This design was run with a modified .lib file in place of the original IHP SG13G2 PDK's. Gate delays, capacitances and power were changed (see the excerpt below), so these are not the results of the original IHP SG13G2. The PDK's .lef, .gds and wire RC files are unchanged.

===== config.mk =====
export PLATFORM = ihp-sg13g2
export DESIGN_NAME = icache_tag_ctrl
export DESIGN_NICKNAME = d
export VERILOG_FILES = /design/src/rtl/icache_pkg.sv /design/src/rtl/icache_victim_sel.sv /design/src/rtl/icache_tag_ctrl.sv
export SDC_FILE = /design/constraint.sdc
export NUM_CORES = 1
export LEC_CHECK = 0
export BUFFER_PORTS_ARGS = -buffer_cell sg13g2_buf_1
export CAP_MARGIN = 20
export CELL_PAD_IN_SITES_DETAIL_PLACEMENT = 1
export CELL_PAD_IN_SITES_GLOBAL_PLACEMENT = 2
export CORE_UTILIZATION = 40
export DETAILED_ROUTE_END_ITERATION = 7
export LIB_FILES = /design/modified/sg13g2_stdcell_typ_1p20V_25C.lib
export PLACE_DENSITY_LB_ADDON = 0.15
export SLEW_MARGIN = 20
export SYNTH_ARGS = -nofsm -noshare
export SYNTH_HDL_FRONTEND = slang
export SYNTH_SLANG_ARGS = --single-unit

===== constraint.sdc =====
create_clock -name clk -period 3.4 [get_ports clk]
set_input_delay 0.68 -clock clk [delete_from_list [all_inputs] [get_ports clk]]
set_output_delay 0.68 -clock clk [all_outputs]
set_load 0.005 [all_outputs]

===== src/rtl/icache_pkg.sv =====
// rtl/icache_pkg.sv - shared geometry, tag SRAM word layout and FSM states for the icache tag controller
//
// Contents:
//   OFFSET_W / INDEX_W / TAG_W / ADDR_W : fetch address split (tag | index | offset)
//   tag_entry_t                         : one way slot {valid, tag}
//   tag_set_t                           : one SRAM word {way1, way0}
//   state_e                             : sequencing FSM states
//   fill_word()                         : SRAM write word carrying a tag in one way slot

package icache_pkg;

  localparam int OFFSET_W = 3;
  localparam int INDEX_W  = 6;
  localparam int TAG_W    = 23;
  localparam int ADDR_W   = TAG_W + INDEX_W + OFFSET_W;

  typedef struct packed {
    logic             valid;
    logic [TAG_W-1:0] tag;
  } tag_entry_t;

  typedef struct packed {
    tag_entry_t way1;
    tag_entry_t way0;
  } tag_set_t;

  typedef enum logic [1:0] {
    ST_IDLE    = 2'd0,
    ST_FILL_WR = 2'd1,
    ST_FLUSH   = 2'd2
  } state_e;

  // The slot that is not written is left at zero; the write mask keeps it untouched.
  function automatic tag_set_t fill_word(input logic way, input logic [TAG_W-1:0] tag);
    tag_set_t s;
    s = '0;
    if (way) begin
      s.way1.valid = 1'b1;
      s.way1.tag   = tag;
    end else begin
      s.way0.valid = 1'b1;
      s.way0.tag   = tag;
    end
    return s;
  endfunction

endpackage


===== src/rtl/icache_victim_sel.sv =====
// rtl/icache_victim_sel.sv - replacement way choice for a 2-way set
//
// Ports:
//   v0_i     : way0 valid bit of the set being filled
//   v1_i     : way1 valid bit of the set being filled
//   lru_i    : LRU bit of the set (names the way to evict)
//   victim_o : way to write (empty ways are used before evicting)

module icache_victim_sel
  import icache_pkg::*;
(
  input  logic v0_i,
  input  logic v1_i,
  input  logic lru_i,
  output logic victim_o
);

  always_comb begin
    if (!v0_i) begin
      victim_o = 1'b0;
    end else if (!v1_i) begin
      victim_o = 1'b1;
    end else begin
      victim_o = lru_i;
    end
  end

endmodule


===== src/rtl/icache_tag_ctrl.sv =====
// rtl/icache_tag_ctrl.sv - tag SRAM port arbiter, hit compare, LRU and victim selection for a 64-set 2-way icache
//
// Ports:
//   clk, rst_aL                          : clock, asynchronous active-low reset
//   lkp_valid/lkp_addr/lkp_ready         : fetch lookup request handshake
//   rsp_valid/rsp_hit/rsp_way            : lookup result, one cycle after acceptance
//   fill_valid/fill_addr/fill_ready      : miss fill request handshake
//   fill_done/fill_way                   : pulse when the fill tag is written, and the way used
//   flush_req/flush_busy                 : level invalidate-all request, sweep in progress
//   sram_csb/web/wmask/addr/din          : tag SRAM command, driven combinationally
//   sram_dout                            : tag SRAM read data, valid the cycle after a read

module icache_tag_ctrl #(
  parameter int ADDR_W   = icache_pkg::ADDR_W,
  parameter int OFFSET_W = icache_pkg::OFFSET_W,
  parameter int INDEX_W  = icache_pkg::INDEX_W,
  parameter int TAG_W    = icache_pkg::TAG_W
) (
  input  logic                    clk,
  input  logic                    rst_aL,
  input  logic                    lkp_valid,
  input  logic [ADDR_W-1:0]       lkp_addr,
  output logic                    lkp_ready,
  output logic                    rsp_valid,
  output logic                    rsp_hit,
  output logic                    rsp_way,
  input  logic                    fill_valid,
  input  logic [ADDR_W-1:0]       fill_addr,
  output logic                    fill_ready,
  output logic                    fill_done,
  output logic                    fill_way,
  input  logic                    flush_req,
  output logic                    flush_busy,
  output logic                    sram_csb,
  output logic                    sram_web,
  output logic [1:0]              sram_wmask,
  output logic [INDEX_W-1:0]      sram_addr,
  output logic [2*(TAG_W+1)-1:0]  sram_din,
  input  logic [2*(TAG_W+1)-1:0]  sram_dout
);
  import icache_pkg::*;

  state_e                  state_q;
  logic [INDEX_W-1:0]      lkp_idx_q;
  logic [TAG_W-1:0]        lkp_tag_q;
  logic [INDEX_W-1:0]      fill_idx_q;
  logic [TAG_W-1:0]        fill_tag_q;
  logic [INDEX_W-1:0]      flush_cnt_q;
  logic                    rsp_pend_q;
  logic [(1<<INDEX_W)-1:0] lru_q;

  tag_set_t rd_set;
  logic     hit0, hit1;
  logic     in_idle, in_fill_wr, in_flush;
  logic     fill_take, lkp_take;
  logic     victim;
  logic     unused_offset_bits;

  assign unused_offset_bits = ^{lkp_addr[OFFSET_W-1:0], fill_addr[OFFSET_W-1:0]};

  assign rd_set = tag_set_t'(sram_dout);

  // IDLE is qualified with reset so the handshakes and the SRAM command read
  // their reset values for as long as rst_aL is held, whatever the inputs do.
  assign in_idle    = rst_aL && (state_q == ST_IDLE);
  assign in_fill_wr = (state_q == ST_FILL_WR);
  assign in_flush   = (state_q == ST_FLUSH);

  // Priority in IDLE: flush, then fill, then lookup.
  assign fill_take  = in_idle && !flush_req && fill_valid;
  assign lkp_ready  = in_idle && !flush_req && !fill_valid;
  assign fill_ready = fill_take;
  assign lkp_take   = lkp_ready && lkp_valid;

  assign hit0 = rd_set.way0.valid && (rd_set.way0.tag == lkp_tag_q);
  assign hit1 = rd_set.way1.valid && (rd_set.way1.tag == lkp_tag_q);

  assign rsp_valid = rsp_pend_q;
  assign rsp_hit   = rsp_pend_q && (hit0 || hit1);
  assign rsp_way   = rsp_pend_q && hit1;

  // During FILL_WR sram_dout still holds the set read in the fill-accept cycle.
  icache_victim_sel u_victim_sel (
    .v0_i     (rd_set.way0.valid),
    .v1_i     (rd_set.way1.valid),
    .lru_i    (lru_q[fill_idx_q]),
    .victim_o (victim)
  );

  assign fill_done  = in_fill_wr;
  assign fill_way   = in_fill_wr && victim;
  assign flush_busy = in_flush;

  always_comb begin
    sram_csb   = 1'b1;
    sram_web   = 1'b1;
    sram_wmask = 2'b00;
    sram_addr  = '0;
    sram_din   = '0;
    if (fill_take) begin
      sram_csb  = 1'b0;
      sram_addr = fill_addr[OFFSET_W +: INDEX_W];
    end else if (lkp_take) begin
      sram_csb  = 1'b0;
      sram_addr = lkp_addr[OFFSET_W +: INDEX_W];
    end else if (in_fill_wr) begin
      sram_csb   = 1'b0;
      sram_web   = 1'b0;
      sram_wmask = victim ? 2'b10 : 2'b01;
      sram_addr  = fill_idx_q;
      sram_din   = fill_word(victim, fill_tag_q);
    end else if (in_flush) begin
      sram_csb   = 1'b0;
      sram_web   = 1'b0;
      sram_wmask = 2'b11;
      sram_addr  = flush_cnt_q;
    end
  end

  always_ff @(posedge clk or negedge rst_aL) begin
    if (!rst_aL) begin
      state_q     <= ST_IDLE;
      lkp_idx_q   <= '0;
      lkp_tag_q   <= '0;
      fill_idx_q  <= '0;
      fill_tag_q  <= '0;
      flush_cnt_q <= '0;
      rsp_pend_q  <= 1'b0;
      lru_q       <= '0;
    end else begin
      rsp_pend_q <= lkp_take;
      if (lkp_take) begin
        lkp_idx_q <= lkp_addr[OFFSET_W +: INDEX_W];
        lkp_tag_q <= lkp_addr[ADDR_W-1 -: TAG_W];
      end
      // LRU names the way to evict next, so a hit points it at the other way.
      if (rsp_pend_q && (hit0 || hit1)) begin
        lru_q[lkp_idx_q] <= ~hit1;
      end
      case (state_q)
        ST_IDLE: begin
          if (flush_req) begin
            state_q <= ST_FLUSH;
            // Placed after the hit update so the clear wins on the same edge.
            lru_q   <= '0;
          end else if (fill_valid) begin
            state_q    <= ST_FILL_WR;
            fill_idx_q <= fill_addr[OFFSET_W +: INDEX_W];
            fill_tag_q <= fill_addr[ADDR_W-1 -: TAG_W];
          end
        end
        ST_FILL_WR: begin
          lru_q[fill_idx_q] <= ~victim;
          state_q           <= ST_IDLE;
        end
        ST_FLUSH: begin
          flush_cnt_q <= flush_cnt_q + 1'b1;
          if (flush_cnt_q == '1) begin
            state_q <= ST_IDLE;
          end
        end
        default: state_q <= ST_IDLE;
      endcase
    end
  end

  // A set holding the same tag in both ways is a fill-side bug upstream.
  a_no_double_hit : assert property (@(posedge clk) disable iff (!rst_aL) rsp_pend_q |-> !(hit0 && hit1));

endmodule


===== ihp-sg13g2_excerpts/config.mk =====
# Excerpt of ihp-sg13g2/config.mk
# A value set with ?= is a default, which the design's own settings replace.
export DONT_USE_CELLS += \
sg13g2_lgcp_1 \
sg13g2_sighold \
sg13g2_slgcp_1 \
sg13g2_dfrbp_2
export IO_PLACER_V ?= Metal2
export IO_PLACER_H ?= Metal3
export MIN_ROUTING_LAYER    ?= Metal2
export MAX_ROUTING_LAYER    ?= Metal5

===== ihp-sg13g2_excerpts/tech.lef =====
# Excerpt of ihp-sg13g2/lef/sg13g2_tech.lef
LAYER Metal2
  TYPE ROUTING ;
  DIRECTION VERTICAL ;
  PITCH 0.48 ;
  WIDTH 0.20 ;
END Metal2
LAYER Metal3
  TYPE ROUTING ;
  DIRECTION HORIZONTAL ;
  PITCH 0.42 ;
  WIDTH 0.20 ;
END Metal3
LAYER Metal4
  TYPE ROUTING ;
  DIRECTION VERTICAL ;
  PITCH 0.48 ;
  WIDTH 0.20 ;
END Metal4
LAYER Metal5
  TYPE ROUTING ;
  DIRECTION HORIZONTAL ;
  PITCH 0.42 ;
  WIDTH 0.20 ;
END Metal5
# Excerpt of ihp-sg13g2/lef/sg13g2_stdcell.lef
SITE CoreSite
  CLASS CORE ;
  SIZE 0.48 BY 3.78 ;
END CoreSite

===== ihp-sg13g2_excerpts/setRC.tcl =====
# Excerpt of ihp-sg13g2/setRC.tcl
# kohm/um and pF/um, for estimates until the routed wires are extracted.
set_layer_rc -layer Metal2 -resistance 2.53519E-03 -capacitance 1.69121E-04
set_layer_rc -layer Metal3 -resistance 1.54329E-03 -capacitance 1.82832E-04
set_layer_rc -layer Metal4 -resistance 6.31424E-04 -capacitance 1.66454E-04
set_layer_rc -layer Metal5 -resistance 6.84051E-04 -capacitance 8.57431E-05
set_wire_rc -signal -resistance 2.07259E-03 -capacitance 1.73072E-04
set_wire_rc -clock -resistance 2.48603E-03 -capacitance 1.44812E-04

===== ihp-sg13g2_excerpts/modified/cells.lib =====
/* Modified .lib (not the original IHP SG13G2 values) */
/* An excerpt, not the whole library; the values are the modified ones that the flow read. It holds,
   for a selection of cell families, the type with the most instances after synthesis of run 1. It
   also covers part of the worst setup path after layout of run 1. Delay tables are given for some
   arcs of that path, cut to the rows and columns near its slews and loads. Of an arc's conditions,
   only those that set its delay on the path are kept. The other tables are samples, cut to their
   first index points. Everything else is left out. */
/* /design/modified/sg13g2_stdcell_typ_1p20V_25C.lib (modified) */
library (sg13g2_stdcell_typ_1p20V_25C) {
  delay_model : table_lookup;
  capacitive_load_unit (1,pf);
  leakage_power_unit : "1pW";
  time_unit : "1ns";
  voltage_unit : "1V";
  nom_voltage : 1.2;
  power_lut_template (POWER_7x7ds1) {
    variable_1 : input_transition_time;
    variable_2 : total_output_net_capacitance;
  }
  lu_table_template (TIMING_DELAY_7x7ds1) {
    variable_1 : input_net_transition;
    variable_2 : total_output_net_capacitance;
  }
  power_lut_template (passive_POWER_7x1ds1) {
    variable_1 : input_transition_time;
  }
  cell (sg13g2_a22oi_1) {
    area : 10.8486;
    cell_leakage_power : 94.4282;
    pin (Y) {
      direction : "output";
      function : "!((A1*A2)+(B1*B2))";
      timing () {
        related_pin : "A2";
        timing_sense : negative_unate;
        timing_type : combinational;
        when : "(A1 * B1)";
        cell_rise (TIMING_DELAY_7x7ds1) {
          index_1 ("0.0186, 0.0966");
          index_2 ("0.001, 0.0234");
          values ( \
            "0.0663027, 0.207544", \
            "0.0987522, 0.244027" \
          );
        }
      }
    }
    pin (A1) {
      direction : "input";
      capacitance : 0.00310361;
      rise_capacitance : 0.00308057;
      fall_capacitance : 0.00312665;
    }
    pin (A2) {
      direction : "input";
      capacitance : 0.00309569;
      rise_capacitance : 0.00314706;
      fall_capacitance : 0.00304433;
    }
    pin (B1) {
      direction : "input";
      capacitance : 0.00303787;
      rise_capacitance : 0.00317505;
      fall_capacitance : 0.0029007;
    }
    pin (B2) {
      direction : "input";
      capacitance : 0.00301539;
      rise_capacitance : 0.00307879;
      fall_capacitance : 0.002952;
    }
  }
  cell (sg13g2_and2_1) {
    area : 9.072;
    cell_leakage_power : 89.4465;
    pin (X) {
      direction : "output";
      function : "(A*B)";
      internal_power () {
        related_pin : "B";
        rise_power (POWER_7x7ds1) {
          index_1 ("0.0186, 0.0966");
          index_2 ("0.001, 0.0234, 0.039");
          values ( \
            "0.00834359, 0.00877333, 0.00877584", \
            "0.00808036, 0.00846505, 0.00856791" \
          );
        }
      }
    }
    pin (A) {
      direction : "input";
      capacitance : 0.0032799;
      rise_capacitance : 0.00328224;
      fall_capacitance : 0.00327755;
    }
    pin (B) {
      direction : "input";
      capacitance : 0.00327159;
      rise_capacitance : 0.00334045;
      fall_capacitance : 0.00320273;
    }
  }
  cell (sg13g2_and4_1) {
    area : 14.5152;
    pin (X) {
      direction : "output";
      function : "(A*B*C*D)";
      timing () {
        related_pin : "D";
        timing_sense : positive_unate;
        timing_type : combinational;
        cell_rise (TIMING_DELAY_7x7ds1) {
          index_1 ("0.0966, 0.174");
          index_2 ("0.001, 0.0234, 0.039");
          values ( \
            "0.150857, 0.225763, 0.266623", \
            "0.169332, 0.24518, 0.28603" \
          );
        }
      }
    }
    pin (A) {
      direction : "input";
      capacitance : 0.003057;
      rise_capacitance : 0.00303976;
      fall_capacitance : 0.00307425;
    }
    pin (B) {
      direction : "input";
      capacitance : 0.00321957;
      rise_capacitance : 0.00326404;
      fall_capacitance : 0.00317509;
    }
    pin (C) {
      direction : "input";
      capacitance : 0.00321364;
      rise_capacitance : 0.00327011;
      fall_capacitance : 0.00315716;
    }
    pin (D) {
      direction : "input";
      capacitance : 0.0032239;
      rise_capacitance : 0.00329256;
      fall_capacitance : 0.00315524;
    }
  }
  cell (sg13g2_buf_1) {
    area : 7.2576;
    cell_leakage_power : 46.3331;
    pin (X) {
      direction : "output";
      function : "A";
    }
    pin (A) {
      direction : "input";
      capacitance : 0.002535;
      rise_capacitance : 0.00256786;
      fall_capacitance : 0.00250214;
    }
  }
  cell (sg13g2_buf_2) {
    area : 9.072;
    pin (X) {
      direction : "output";
      function : "A";
      timing () {
        related_pin : "A";
        timing_sense : positive_unate;
        timing_type : combinational;
        cell_rise (TIMING_DELAY_7x7ds1) {
          index_1 ("0.0966, 0.174");
          index_2 ("0.0468, 0.078");
          values ( \
            "0.200962, 0.254297", \
            "0.232323, 0.28574" \
          );
        }
      }
    }
    pin (A) {
      direction : "input";
      capacitance : 0.00293357;
      rise_capacitance : 0.00298256;
      fall_capacitance : 0.00288458;
    }
  }
  cell (sg13g2_dfrbpq_1) {
    area : 48.9888;
    cell_leakage_power : 382.887;
    pin (Q) {
      direction : "output";
      function : "IQ";
      timing () {
        related_pin : "CLK";
        timing_sense : non_unate;
        timing_type : rising_edge;
        cell_rise (TIMING_DELAY_7x7ds1) {
          index_1 ("0.0186, 0.0966");
          index_2 ("0.0234, 0.039");
          values ( \
            "0.177245, 0.211898", \
            "0.207762, 0.242507" \
          );
        }
      }
    }
    pin (CLK) {
      direction : "input";
      capacitance : 0.00340671;
      rise_capacitance : 0.0036523;
      fall_capacitance : 0.00312018;
      internal_power () {
        rise_power (passive_POWER_7x1ds1) {
          index_1 ("0.0186, 0.0966, 0.174");
          values ( \
            "0.012041, 0.0116199, 0.0116487" \
          );
        }
      }
    }
    pin (D) {
      direction : "input";
      capacitance : 0.00174613;
      rise_capacitance : 0.00173372;
      fall_capacitance : 0.00175856;
    }
    pin (RESET_B) {
      direction : "input";
      capacitance : 0.00625659;
      rise_capacitance : 0.00626881;
      fall_capacitance : 0.00624641;
    }
    ff (IQ,IQN) {
      clear : "RESET_B'";
      clocked_on : "CLK";
      next_state : "D";
    }
  }
  cell (sg13g2_inv_1) {
    area : 5.4432;
    cell_leakage_power : 22.0511;
    pin (Y) {
      direction : "output";
      function : "!(A)";
      timing () {
        related_pin : "A";
        timing_sense : negative_unate;
        timing_type : combinational;
        cell_rise (TIMING_DELAY_7x7ds1) {
          index_1 ("0.0186, 0.0966, 0.174");
          index_2 ("0.001, 0.0234, 0.039");
          values ( \
            "0.01748, 0.0721624, 0.108916", \
            "0.0338584, 0.108272, 0.146491", \
            "0.0420404, 0.136876, 0.179551" \
          );
        }
      }
    }
    pin (A) {
      direction : "input";
      capacitance : 0.00283878;
      rise_capacitance : 0.00289001;
      fall_capacitance : 0.00278755;
    }
  }
  cell (sg13g2_mux2_1) {
    area : 18.144;
    cell_leakage_power : 174.901;
    pin (X) {
      direction : "output";
      function : "(!S*A0)+(S*A1)";
      internal_power () {
        related_pin : "S";
        rise_power (POWER_7x7ds1) {
          index_1 ("0.0186, 0.0966, 0.174");
          index_2 ("0.001, 0.0234, 0.039");
          values ( \
            "0.00943984, 0.00983566, 0.00986426", \
            "0.00934485, 0.0097206, 0.00978134", \
            "0.0093124, 0.00961452, 0.00967858" \
          );
        }
      }
    }
    pin (A0) {
      direction : "input";
      capacitance : 0.00239127;
      rise_capacitance : 0.00242779;
      fall_capacitance : 0.00235475;
    }
    pin (A1) {
      direction : "input";
      capacitance : 0.00248076;
      rise_capacitance : 0.00251713;
      fall_capacitance : 0.0024444;
    }
    pin (S) {
      direction : "input";
      capacitance : 0.00434327;
      rise_capacitance : 0.00438307;
      fall_capacitance : 0.00430347;
    }
  }
  cell (sg13g2_mux4_1) {
    area : 38.1024;
    pin (X) {
      direction : "output";
      function : "(A0*(!S0*!S1))+(A1*(S0*!S1))+(A2*(!S0*S1))+(A3*(S0*S1))";
      timing () {
        related_pin : "S0";
        timing_sense : negative_unate;
        timing_type : combinational;
        when : "(A2 * !A3 * S1)";
        cell_fall (TIMING_DELAY_7x7ds1) {
          index_1 ("0.0966, 0.174, 0.3294");
          index_2 ("0.001, 0.0234");
          values ( \
            "0.218018, 0.293165", \
            "0.241507, 0.316572", \
            "0.276069, 0.350956" \
          );
        }
      }
    }
    pin (A0) {
      direction : "input";
      capacitance : 0.00239286;
      rise_capacitance : 0.00243026;
      fall_capacitance : 0.00235547;
    }
    pin (A1) {
      direction : "input";
      capacitance : 0.00237338;
      rise_capacitance : 0.00240847;
      fall_capacitance : 0.00233829;
    }
    pin (A2) {
      direction : "input";
      capacitance : 0.0023917;
      rise_capacitance : 0.00242761;
      fall_capacitance : 0.0023558;
    }
    pin (A3) {
      direction : "input";
      capacitance : 0.00244482;
      rise_capacitance : 0.00247972;
      fall_capacitance : 0.00240991;
    }
    pin (S0) {
      direction : "input";
      capacitance : 0.00709395;
      rise_capacitance : 0.00845437;
      fall_capacitance : 0.00573353;
    }
    pin (S1) {
      direction : "input";
      capacitance : 0.00431552;
      rise_capacitance : 0.00436304;
      fall_capacitance : 0.00426801;
    }
  }
  cell (sg13g2_nand2_1) {
    area : 7.2576;
    cell_leakage_power : 56.8719;
    pin (Y) {
      direction : "output";
      function : "!(A*B)";
    }
    pin (A) {
      direction : "input";
      capacitance : 0.00317452;
      rise_capacitance : 0.0032204;
      fall_capacitance : 0.00312864;
    }
    pin (B) {
      direction : "input";
      capacitance : 0.00327593;
      rise_capacitance : 0.00340563;
      fall_capacitance : 0.00314622;
    }
  }
  cell (sg13g2_nand4_1) {
    area : 10.8864;
    pin (Y) {
      direction : "output";
      function : "!(A*B*C*D)";
      timing () {
        related_pin : "D";
        timing_sense : negative_unate;
        timing_type : combinational;
        cell_fall (TIMING_DELAY_7x7ds1) {
          index_1 ("0.0186, 0.0966, 0.174");
          index_2 ("0.001, 0.0234, 0.039");
          values ( \
            "0.0995476, 0.313068, 0.460127", \
            "0.130553, 0.347982, 0.495474", \
            "0.1518, 0.376123, 0.524261" \
          );
        }
      }
    }
    pin (A) {
      direction : "input";
      capacitance : 0.00315813;
      rise_capacitance : 0.00319272;
      fall_capacitance : 0.00312354;
    }
    pin (B) {
      direction : "input";
      capacitance : 0.00331137;
      rise_capacitance : 0.00341768;
      fall_capacitance : 0.00320506;
    }
    pin (C) {
      direction : "input";
      capacitance : 0.00333198;
      rise_capacitance : 0.00345226;
      fall_capacitance : 0.00321169;
    }
    pin (D) {
      direction : "input";
      capacitance : 0.00329927;
      rise_capacitance : 0.0034334;
      fall_capacitance : 0.00316516;
    }
  }
  cell (sg13g2_nor3_1) {
    area : 9.072;
    cell_leakage_power : 33.2794;
    pin (Y) {
      direction : "output";
      function : "!(A+B+C)";
      timing () {
        related_pin : "A";
        timing_sense : negative_unate;
        timing_type : combinational;
        cell_rise (TIMING_DELAY_7x7ds1) {
          index_1 ("0.0186, 0.0966, 0.174");
          index_2 ("0.001, 0.0234, 0.039");
          values ( \
            "0.0606456, 0.217726, 0.325592", \
            "0.0808486, 0.239357, 0.347562", \
            "0.0931181, 0.2565, 0.364873" \
          );
        }
      }
    }
    pin (A) {
      direction : "input";
      capacitance : 0.00334219;
      rise_capacitance : 0.00329684;
      fall_capacitance : 0.00338752;
    }
    pin (B) {
      direction : "input";
      capacitance : 0.00335471;
      rise_capacitance : 0.00334404;
      fall_capacitance : 0.00336539;
    }
    pin (C) {
      direction : "input";
      capacitance : 0.00321762;
      rise_capacitance : 0.00330356;
      fall_capacitance : 0.00313169;
    }
  }
  cell (sg13g2_o21ai_1) {
    area : 9.072;
    cell_leakage_power : 84.8488;
    pin (Y) {
      direction : "output";
      function : "!((A1+A2)*B1)";
      timing () {
        related_pin : "A1";
        timing_sense : negative_unate;
        timing_type : combinational;
        cell_rise (TIMING_DELAY_7x7ds1) {
          index_1 ("0.0186, 0.0966");
          index_2 ("0.001, 0.0234");
          values ( \
            "0.0648363, 0.216918", \
            "0.0924879, 0.248351" \
          );
        }
      }
    }
    pin (A1) {
      direction : "input";
      capacitance : 0.00367499;
      rise_capacitance : 0.00377596;
      fall_capacitance : 0.00357402;
    }
    pin (A2) {
      direction : "input";
      capacitance : 0.00364125;
      rise_capacitance : 0.00384502;
      fall_capacitance : 0.00343749;
    }
    pin (B1) {
      direction : "input";
      capacitance : 0.0034985;
      rise_capacitance : 0.00359659;
      fall_capacitance : 0.00340041;
    }
  }
  cell (sg13g2_or3_1) {
    area : 12.7008;
    cell_leakage_power : 60.9615;
    pin (X) {
      direction : "output";
      function : "(A+B+C)";
      timing () {
        related_pin : "A";
        timing_sense : positive_unate;
        timing_type : combinational;
        cell_rise (TIMING_DELAY_7x7ds1) {
          index_1 ("0.0186, 0.0966");
          index_2 ("0.001, 0.0234");
          values ( \
            "0.0800499, 0.163924", \
            "0.130748, 0.215111" \
          );
        }
      }
    }
    pin (A) {
      direction : "input";
      capacitance : 0.0022051;
      rise_capacitance : 0.00221409;
      fall_capacitance : 0.00219611;
    }
    pin (B) {
      direction : "input";
      capacitance : 0.00214849;
      rise_capacitance : 0.00217972;
      fall_capacitance : 0.00211725;
    }
    pin (C) {
      direction : "input";
      capacitance : 0.00204262;
      rise_capacitance : 0.00212448;
      fall_capacitance : 0.00196076;
    }
  }
  cell (sg13g2_xnor2_1) {
    area : 14.5152;
    cell_leakage_power : 72.0638;
    pin (Y) {
      direction : "output";
      function : "!(A^B)";
      timing () {
        related_pin : "A";
        timing_sense : non_unate;
        timing_type : combinational;
        cell_rise (TIMING_DELAY_7x7ds1) {
          index_1 ("0.0186, 0.0966");
          index_2 ("0.001, 0.0234, 0.039");
          values ( \
            "0.0766985, 0.262845, 0.389649", \
            "0.115532, 0.308202, 0.435519" \
          );
        }
      }
    }
    pin (A) {
      direction : "input";
      capacitance : 0.00635262;
      rise_capacitance : 0.00639013;
      fall_capacitance : 0.00631512;
    }
    pin (B) {
      direction : "input";
      capacitance : 0.00574979;
      rise_capacitance : 0.00577386;
      fall_capacitance : 0.00572572;
    }
  }
}

The following results are with the modified .lib, not the original.
* The excerpt's cells in the synthesized netlist of run 1
** Instances and area
- mux2_1 :: number 163, area 2957.5 sq um
- dfrbpq_1 :: number 131, area 6417.5 sq um
- and2_1 :: number 95, area 861.8 sq um
- nor3_1 :: number 90, area 816.5 sq um
- nand2_1 :: number 64, area 464.5 sq um
- xnor2_1 :: number 51, area 740.3 sq um
- buf_1 :: number 50, area 362.9 sq um
- inv_1 :: number 39, area 212.3 sq um
- o21ai_1 :: number 34, area 308.4 sq um
- nand4_1 :: number 15, area 163.3 sq um
- a22oi_1 :: number 12, area 130.2 sq um
- mux4_1 :: number 9, area 342.9 sq um
- buf_2 :: number 8, area 72.6 sq um
- or3_1 :: number 3, area 38.1 sq um
- and4_1 :: number 1, area 14.5 sq um
- other types (15) :: number 166, area 1680.1 sq um
- all cells :: number 931, area 15583.4 sq um

* Worst setup path after layout of run 1, arc by arc
Loads are pin plus wire capacitance. Wire resistance can move a delay away from a plain table lookup.
** Launch
- Path type :: register to output
- Launch clock arrival :: 0.4812 ns
** Arc by arc
- dfrbpq_1 :: arc CLK to Q, transitions rise to rise, wire delay to the input 0.0000 ns, input slew 0.0289 ns, output load 0.0360 pF, cell delay 0.2088 ns
- buf_2 :: arc A to X, transitions rise to rise, wire delay to the input 0.0008 ns, input slew 0.1209 ns, output load 0.0563 pF, cell delay 0.2262 ns
- mux4_1 :: arc S0 to X, transitions rise to fall, wire delay to the input 0.0012 ns, input slew 0.1483 ns, output load 0.0033 pF, cell delay 0.2413 ns
- mux2_1 :: arc A1 to X, transitions fall to fall, wire delay to the input 0.0000 ns, input slew 0.0372 ns, output load 0.0047 pF, cell delay 0.1088 ns
- a22oi_1 :: arc A2 to Y, transitions fall to rise, wire delay to the input 0.0000 ns, input slew 0.0368 ns, output load 0.0062 pF, cell delay 0.1065 ns
- and4_1 :: arc D to X, transitions rise to rise, wire delay to the input 0.0001 ns, input slew 0.0990 ns, output load 0.0090 pF, cell delay 0.1780 ns
- nand4_1 :: arc D to Y, transitions rise to fall, wire delay to the input 0.0001 ns, input slew 0.0538 ns, output load 0.0040 pF, cell delay 0.1424 ns
- buf_2 :: arc A to X, transitions fall to fall, wire delay to the input 0.0000 ns, input slew 0.1182 ns, output load 0.0208 pF, cell delay 0.1601 ns
- buf_1 :: arc A to X, transitions fall to fall, wire delay to the input 0.0006 ns, input slew 0.0562 ns, output load 0.0074 pF, cell delay 0.1030 ns
- a21oi_2 :: arc A1 to Y, transitions fall to rise, wire delay to the input 0.0001 ns, input slew 0.0400 ns, output load 0.0106 pF, cell delay 0.0846 ns
- buf_8 :: arc A to X, transitions rise to rise, wire delay to the input 0.0001 ns, input slew 0.1270 ns, output load 0.0648 pF, cell delay 0.1564 ns
- buf_1 :: arc A to X, transitions rise to rise, wire delay to the input 0.0017 ns, input slew 0.0582 ns, output load 0.0093 pF, cell delay 0.1110 ns
- and2_1 :: arc B to X, transitions rise to rise, wire delay to the input 0.0001 ns, input slew 0.0577 ns, output load 0.0038 pF, cell delay 0.0855 ns
- buf_1 :: arc A to X, transitions rise to rise, wire delay to the input 0.0000 ns, input slew 0.0266 ns, output load 0.0145 pF, cell delay 0.1131 ns
** End of the path
- Data arrival time :: 2.5120 ns
- Required time :: 2.7200 ns
- Path slack :: 0.2080 ns

The following results are with the modified .lib, not the original.
==> results of run 1 <==
[cell usage after synthesis, drive strengths merged (12+ instances only)]
| library cell | number | area, sq um |
|---|---|---|
| and2 | 95 | 862 |
| nand2 | 64 | 464 |
| xnor2 | 51 | 740 |
| nor3 | 90 | 816 |
| nand3 | 18 | 163 |
| nor2 | 86 | 624 |
| buf | 82 | 902 |
| o21ai | 34 | 308 |
| dfrbpq | 131 | 6420 |
| a22oi | 12 | 130 |
| mux2 | 163 | 2960 |
| nand4 | 15 | 163 |
| inv | 40 | 220 |
[state kept, by name (all words and copies together) (netlist names)]
name,flops
flush_cnt_q,6
lkp_idx_q,6
state_q,2
fill_idx_q,6
rsp_valid,1
lkp_tag_q,23
fill_tag_q,23
lru_q,64
[worst max-delay path by stage]
stage	startpoint	to	slack, ps	cells past startpoint
final	fill_idx_q[2]	sram_din[9]	210	13
after global routing	fill_idx_q[0]	sram_din[8]	20	13
after CTS	fill_idx_q[0]	sram_din[35]	10	12
after detailed placement	fill_idx_q[0]	sram_din[12]	350	10
after global placement	fill_idx_q[0]	sram_din[8]	330	10
after floorplan	sram_dout[31]	rsp_hit	1080	8
[routing by layer]
layer   GRT usage [%]  vias to the layer above  part of all wire [%]
Metal1              -                     3826                     -
Metal5              0                        -                 0.029
Metal4              0                        2                   1.6
Metal3           17.0                      101                    46
Metal2           24.8                     3490                    52
[cells by family (layout without fill, tap and decap cells)]
kind of cell / after synthesis / count (layout) / synth area share, %
and+or+nand+nor: 393 / 393 / 21.6
muxes: 172 / 172 / 21.2
DFF: 131 / 131 / 41.2
buffers and inverters: 122 / 398 / 7.20
AOI/OAI and AO/OA: 61 / 61 / 4.03
xor gates and xnor gates: 52 / 52 / 4.84
[what timing repair did]
| action | 4_1_cts | 5_1_grt |
|---|---|---|
| gates cloned | 0 | 0 |
| setup endpoints to repair | 49 | 48 |
| setup buffers | 4 | 0 |
| endpoints found under the hold margin | 0 | 0 |
| pin swaps | 2 | 0 |
| gates resized for setup | 0 | 8 |
[tightest hold or removal path: stages (launching register included)]
cell	delay, ps
dfrbpq_1	140
inv_1	40
o21ai_1	60
[per-stage QoR]
| step | setup slack (ps) | instances |
|---|---|---|
| after floorplan | 1080 | 931 |
| after global placement | 334 | 1151 |
| after detailed placement | 352 | 1151 |
| after CTS | 12.3 | 1207 |
| after global routing | 18.7 | 1207 |
| final | 208 | 1207 |
[final cells by class]
class                           instances  area [sq um]
Clock buffer                           52          1530
Fill cell                            2570         19400
Inverter                               40           220
Multi-Input combinational cell        678          8050
Sequential cell                       131          6420
Timing Repair Buffer                  306          2370
[power groups by stage]
stage	logic, mW	registers, mW	clock network [mW]
2_1_floorplan	1.09	3.01	0
3_3_place_gp	1.47	3.11	0
3_5_place_dp	1.48	3.12	0
4_1_cts	1.49	3.10	1.84
5_1_grt	1.65	3.14	1.91
6_report	1.51	3.11	1.82
==> flow_metrics.env, run 1 <==
export IMPL_vias_per_cell=6.15
export IMPL_synth_nets=1048
export IMPL_critPathMaxStageDelay_ps=240
export IMPL_crit_fanout=7
export IMPL_die_h_microns=232
export IMPL_grt_start_max_net_pins=17
export IMPL_status="finished, violations left"
export IMPL_synthCells=931
export IMPL_tightest_slew_ps=880
export IMPL_yosys_warnings=1
export IMPL_ys_ff_latch=131
export IMPL_design_area_sq_mm=0.0186
export IMPL_slew_violations=0
export IMPL_ios=183
export IMPL_rsz0062_at_grt="no"
export IMPL_crit_family="buffers and inverters"
export IMPL_htreeDepth=5
export IMPL_finalHoldViolations=0
export IMPL_grt_overflow=0
export IMPL_dieArea_sq_mm=0.0540
export IMPL_crit_type="reg2out"
export IMPL_drive_gt1_share_pct=6.05
export IMPL_synth_main_ff_cell="dfrbpq_1"
export IMPL_clock_skew_ps=8.31
export IMPL_p_leak_nw=518
export IMPL_switching_share_pct=28.1
export IMPL_antenna_found_initial=0
export IMPL_finalSetupViolations=0
export IMPL_hold_path_cell_count=2
export IMPL_ant_nets=0
export IMPL_diodes=0
export IMPL_coreArea_sq_mm=0.0379
export IMPL_pwr_share_clk_pct=28.2
export IMPL_fmax_ghz=0.313
export IMPL_drt_pass1_iter_count=4
export IMPL_num_rows=51
export IMPL_critPathLaunchType="register"
export IMPL_p_switching_mw=1.81
export IMPL_violations="max-fanout violations"
export IMPL_wl_per_cell_microns=34.7
export IMPL_gp_congestion=0.589
export IMPL_regToRegSetupSlack_ps=810
export IMPL_drc=0
export IMPL_areaGrowthSynthToFinish_pct=19.3
export IMPL_timing_hold_ws_ps=266
export IMPL_synthDistinctLibCells=30
export IMPL_final_cell_mix="buf_1 (290), mux2_1 (163), dfrbpq_1 (129), and2_1 (95), nor3_1 (90)"
export IMPL_netlist_area_sq_mm=0.0156
export IMPL_clk_path_buf_depth=3
export IMPL_layout_commonest_cell="buf_1"
export IMPL_ir_drop_mv=7.37
export IMPL_finalWirelength_microns=41900
export IMPL_cts_hold_buf=0
export IMPL_nets=1323
export IMPL_crit_required_ps=2720
export IMPL_clk_pin_slew_ps=30
export IMPL_grt_pass1_vias=8150
export IMPL_cpMostUsedCell="buf_1"
export IMPL_tap_cells=0
export IMPL_max_slew_margin_pct=64.9
export IMPL_holdCritStartpoint="fill_tag_q[1]"
export IMPL_dr_wl_metal4_microns=664
export IMPL_fin_crit_sh_pct=93.9
export IMPL_grt_use_total_pct=10.3
export IMPL_cap_violations=0
export IMPL_wl_metal2_microns=21800
export IMPL_critPathCaptureType="primary output"
export IMPL_internal_power_mw=4.63
export IMPL_clock_root_buffer="buf_8"
export IMPL_syn_area_per_cell_sq_um=16.7
export IMPL_layout_min_cycle_time_ps=3190
export IMPL_rr_worst_depth=13
export IMPL_seq_area_frac_synth_pct=41.2
export IMPL_cts_tree="built"
export IMPL_grt_pass1_wl_microns=61800
export IMPL_fin_util_pct=49.0
export IMPL_cts_sinks=131
export IMPL_drt_initial_drc_count=324
export IMPL_reg2reg_from="fill_idx_q[2]"
export IMPL_slowest_stage="mux4_1"
export IMPL_insertion_delay_ps=490
export IMPL_seqPwrFrac_pct=48.4
export IMPL_cp_cell_sequence="buf_2 -> mux4_1 -> mux2_1 -> a22oi_1 -> and4_1 -> nand4_1 -> buf_2 -> buf_1 -> a21oi_2 -> buf_8 -> buf_1 -> and2_1 -> buf_1"
export IMPL_initial_core_util_pct=41.1
export IMPL_portBuffers=176
export IMPL_die_w_microns=232
export IMPL_hpwl_microns=32300
export IMPL_crit_arrival_ps=2510
export IMPL_wl_metal3_microns=19400
export IMPL_cts_buffers=49
export IMPL_hold_class="reg2reg"
export IMPL_place_area_sq_mm=0.0170
export IMPL_via_count=7419
export IMPL_whs_endpoint="fill_tag_q[1]"
export IMPL_comb_power_share_pct=23.4
export IMPL_power_density_mw_per_mm2=346
export IMPL_drv_fanout=1
export IMPL_power_total_mw=6.43
export IMPL_path_buf_inv=6
export IMPL_tns_ps=0
export IMPL_reg2reg_to="lru_q[9]"
No activity file was read; power rests on OpenSTA's default activity.
==> run 2, diff against run 1 <==
CELL_PAD_IN_SITES_DETAIL_PLACEMENT = not set   (was 1)
CELL_PAD_IN_SITES_GLOBAL_PLACEMENT = not set   (was 2)
CORE_UTILIZATION = 62   (was 40)
The following results are with the modified .lib, not the original.
==> flow_metrics.env, run 2 (synthesis results as in run 1) <==
export IMPL_status="finished, violations left"
export IMPL_crit_required_ps=2720
export IMPL_coreArea_sq_mm=0.0245
export IMPL_antenna_found_initial=0
export IMPL_insertion_delay_ps=490
export IMPL_max_slew_margin_pct=69.1
export IMPL_largest_register_ff_count=64
export IMPL_clock_root_buffer="buf_8"
export IMPL_cts_sinks=131
export IMPL_tap_cells=0
export IMPL_reg_top3="lru_q x64, fill_tag_q x23, lkp_tag_q x23"
export IMPL_drive_gt1_share_pct=5.17
export IMPL_finalSetupViolations=0
export IMPL_tightest_slew_ps=775
export IMPL_ant_nets=0
export IMPL_clk_pin_slew_ps=30
export IMPL_reg2reg_to="lru_q[55]"
export IMPL_ios=183
export IMPL_whs_endpoint="fill_tag_q[5]"
export IMPL_grt_pass1_vias=7592
export IMPL_drv_fanout=1
export IMPL_tns_ps=0
export IMPL_regToRegSetupSlack_ps=560
export IMPL_fill_cells=1040
export IMPL_critPathLaunchType="register"
export IMPL_timing_hold_ws_ps=264
export IMPL_fmax_ghz=0.307
export IMPL_clk_path_buf_depth=3
export IMPL_violations="max-fanout violations"
export IMPL_final_cell_mix="buf_1 (291), mux2_1 (163), dfrbpq_1 (130), and2_1 (95), nor3_1 (90)"
export IMPL_nets=1315
export IMPL_p_leak_nw=243
export IMPL_crit_type="reg2out"
export IMPL_layout_cells_non_filler=1199
export IMPL_grt_use_total_pct=12.6
export IMPL_holdCritStartpoint="fill_tag_q[5]"
export IMPL_finalWirelength_microns=35100
export IMPL_via_count=7452
export IMPL_drc=0
export IMPL_grt_start_max_net_pins=17
export IMPL_cts_hold_buf=0
export IMPL_power_density_mw_per_mm2=342
export IMPL_cts_tree="built"
export IMPL_wl_per_cell_microns=29.3
export IMPL_hpwl_microns=27200
export IMPL_hold_path_cell_count=2
export IMPL_num_rows=41
export IMPL_rsz0062_at_grt="no"
export IMPL_cts_buffers=49
export IMPL_grt_pass1_wl_microns=53100
export IMPL_drt_initial_drc_count=488
export IMPL_critPathCaptureType="primary output"
export IMPL_die_w_microns=194
export IMPL_layout_min_cycle_time_ps=3260
export IMPL_placed_cells=1145
export IMPL_finalHoldViolations=0
export IMPL_rr_worst_depth=14
export IMPL_cap_violations=0
export IMPL_final_setup_worst_slack_ps=142
export IMPL_slew_violations=0
export IMPL_hold_class="reg2reg"
export IMPL_clock_skew_ps=6.90
export IMPL_drt_pass1_iter_count=5
export IMPL_reg2reg_from="fill_idx_q[0]"
export IMPL_fin_util_pct=75.2
export IMPL_fin_crit_sh_pct=95.8
export IMPL_grt_overflow=0
export IMPL_die_h_microns=194
export IMPL_largest_register="lru_q"
export IMPL_crit_fanout=6
export IMPL_crit_arrival_ps=2580
export IMPL_gp_congestion=0.636
export IMPL_vias_per_cell=6.22
export IMPL_ir_drop_mv=4.95
export IMPL_initial_core_util_pct=63.7
export IMPL_layout_commonest_cell="buf_1"
export IMPL_htreeDepth=5
export IMPL_portBuffers=176
export IMPL_diodes=0
export IMPL_dieArea_sq_mm=0.0375
export IMPL_dpl_worst_slack_ps=370
export IMPL_areaGrowthSynthToFinish_pct=18.2
run 2: critical path, cell delays in order, from the launching register on:
cell	delay [ps]
dfrbpq_1	240
buf_1	280
mux4_1	280
mux2_1	120
a22oi_1	100
and4_1	180
nand4_1	120
buf_4	150
a21oi_2	80
buf_4	170
buf_1	170
and2_1	100
buf_1	100
run 2: how the worst max path moves through the flow:
| stage | from | slack [ps] | end | depth (start not counted) |
|---|---|---|---|---|
| 2_1_floorplan | sram_dout[31] | 1080 | rsp_hit | 8 |
| 3_3_place_gp | fill_idx_q[2] | 390 | lru_q[49] | 14 |
| 3_5_place_dp | fill_idx_q[2] | 370 | sram_din[12] | 11 |
| 4_1_cts | fill_idx_q[2] | 50 | sram_din[29] | 13 |
| 5_1_grt | fill_idx_q[0] | 0.7 | sram_din[17] | 12 |
| 6_report | fill_idx_q[0] | 140 | sram_din[21] | 12 |
run 2: repair_timing:
item,CTS,global route
setup buffers,3,0
endpoints found under the setup margin,43,43
resized for setup,0,5
pin swaps,2,0
cloned,0,0
run 2: final cells by class:
type	count	area [sq um]	share of cell area, %
multi-input cells	678	8050	43.7
flip-flops and latches	131	6420	34.9
repair buffers	298	2200	11.9
clock buffers	52	1530	8.32
inverters	40	220	1.19
run 2: through the flow:
stage / total power, mW / area (sq um)
after floorplan: 4.09 / 15600
after global placement: 4.47 / 16800
after detailed placement: 4.50 / 16800
after CTS: 6.29 / 18400
after global routing: 6.55 / 18400
final: 6.30 / 18400
run 2: per-layer routing:
metal	routed length, microns	vias to the layer above	global-route usage (%)
Metal4	1630	6	0.213
Metal3	16200	238	20.6
Metal1	-	3814	-
Metal2	17200	3394	30.7
Metal5	31	-	0
run 2: report_power, final:
group	internal, mW	total (mW)	switching, mW
sequential	2.85	3.09	0.244
combinational	0.586	1.43	0.844
clock	1.16	1.78	0.619
total	4.60	6.30	1.71
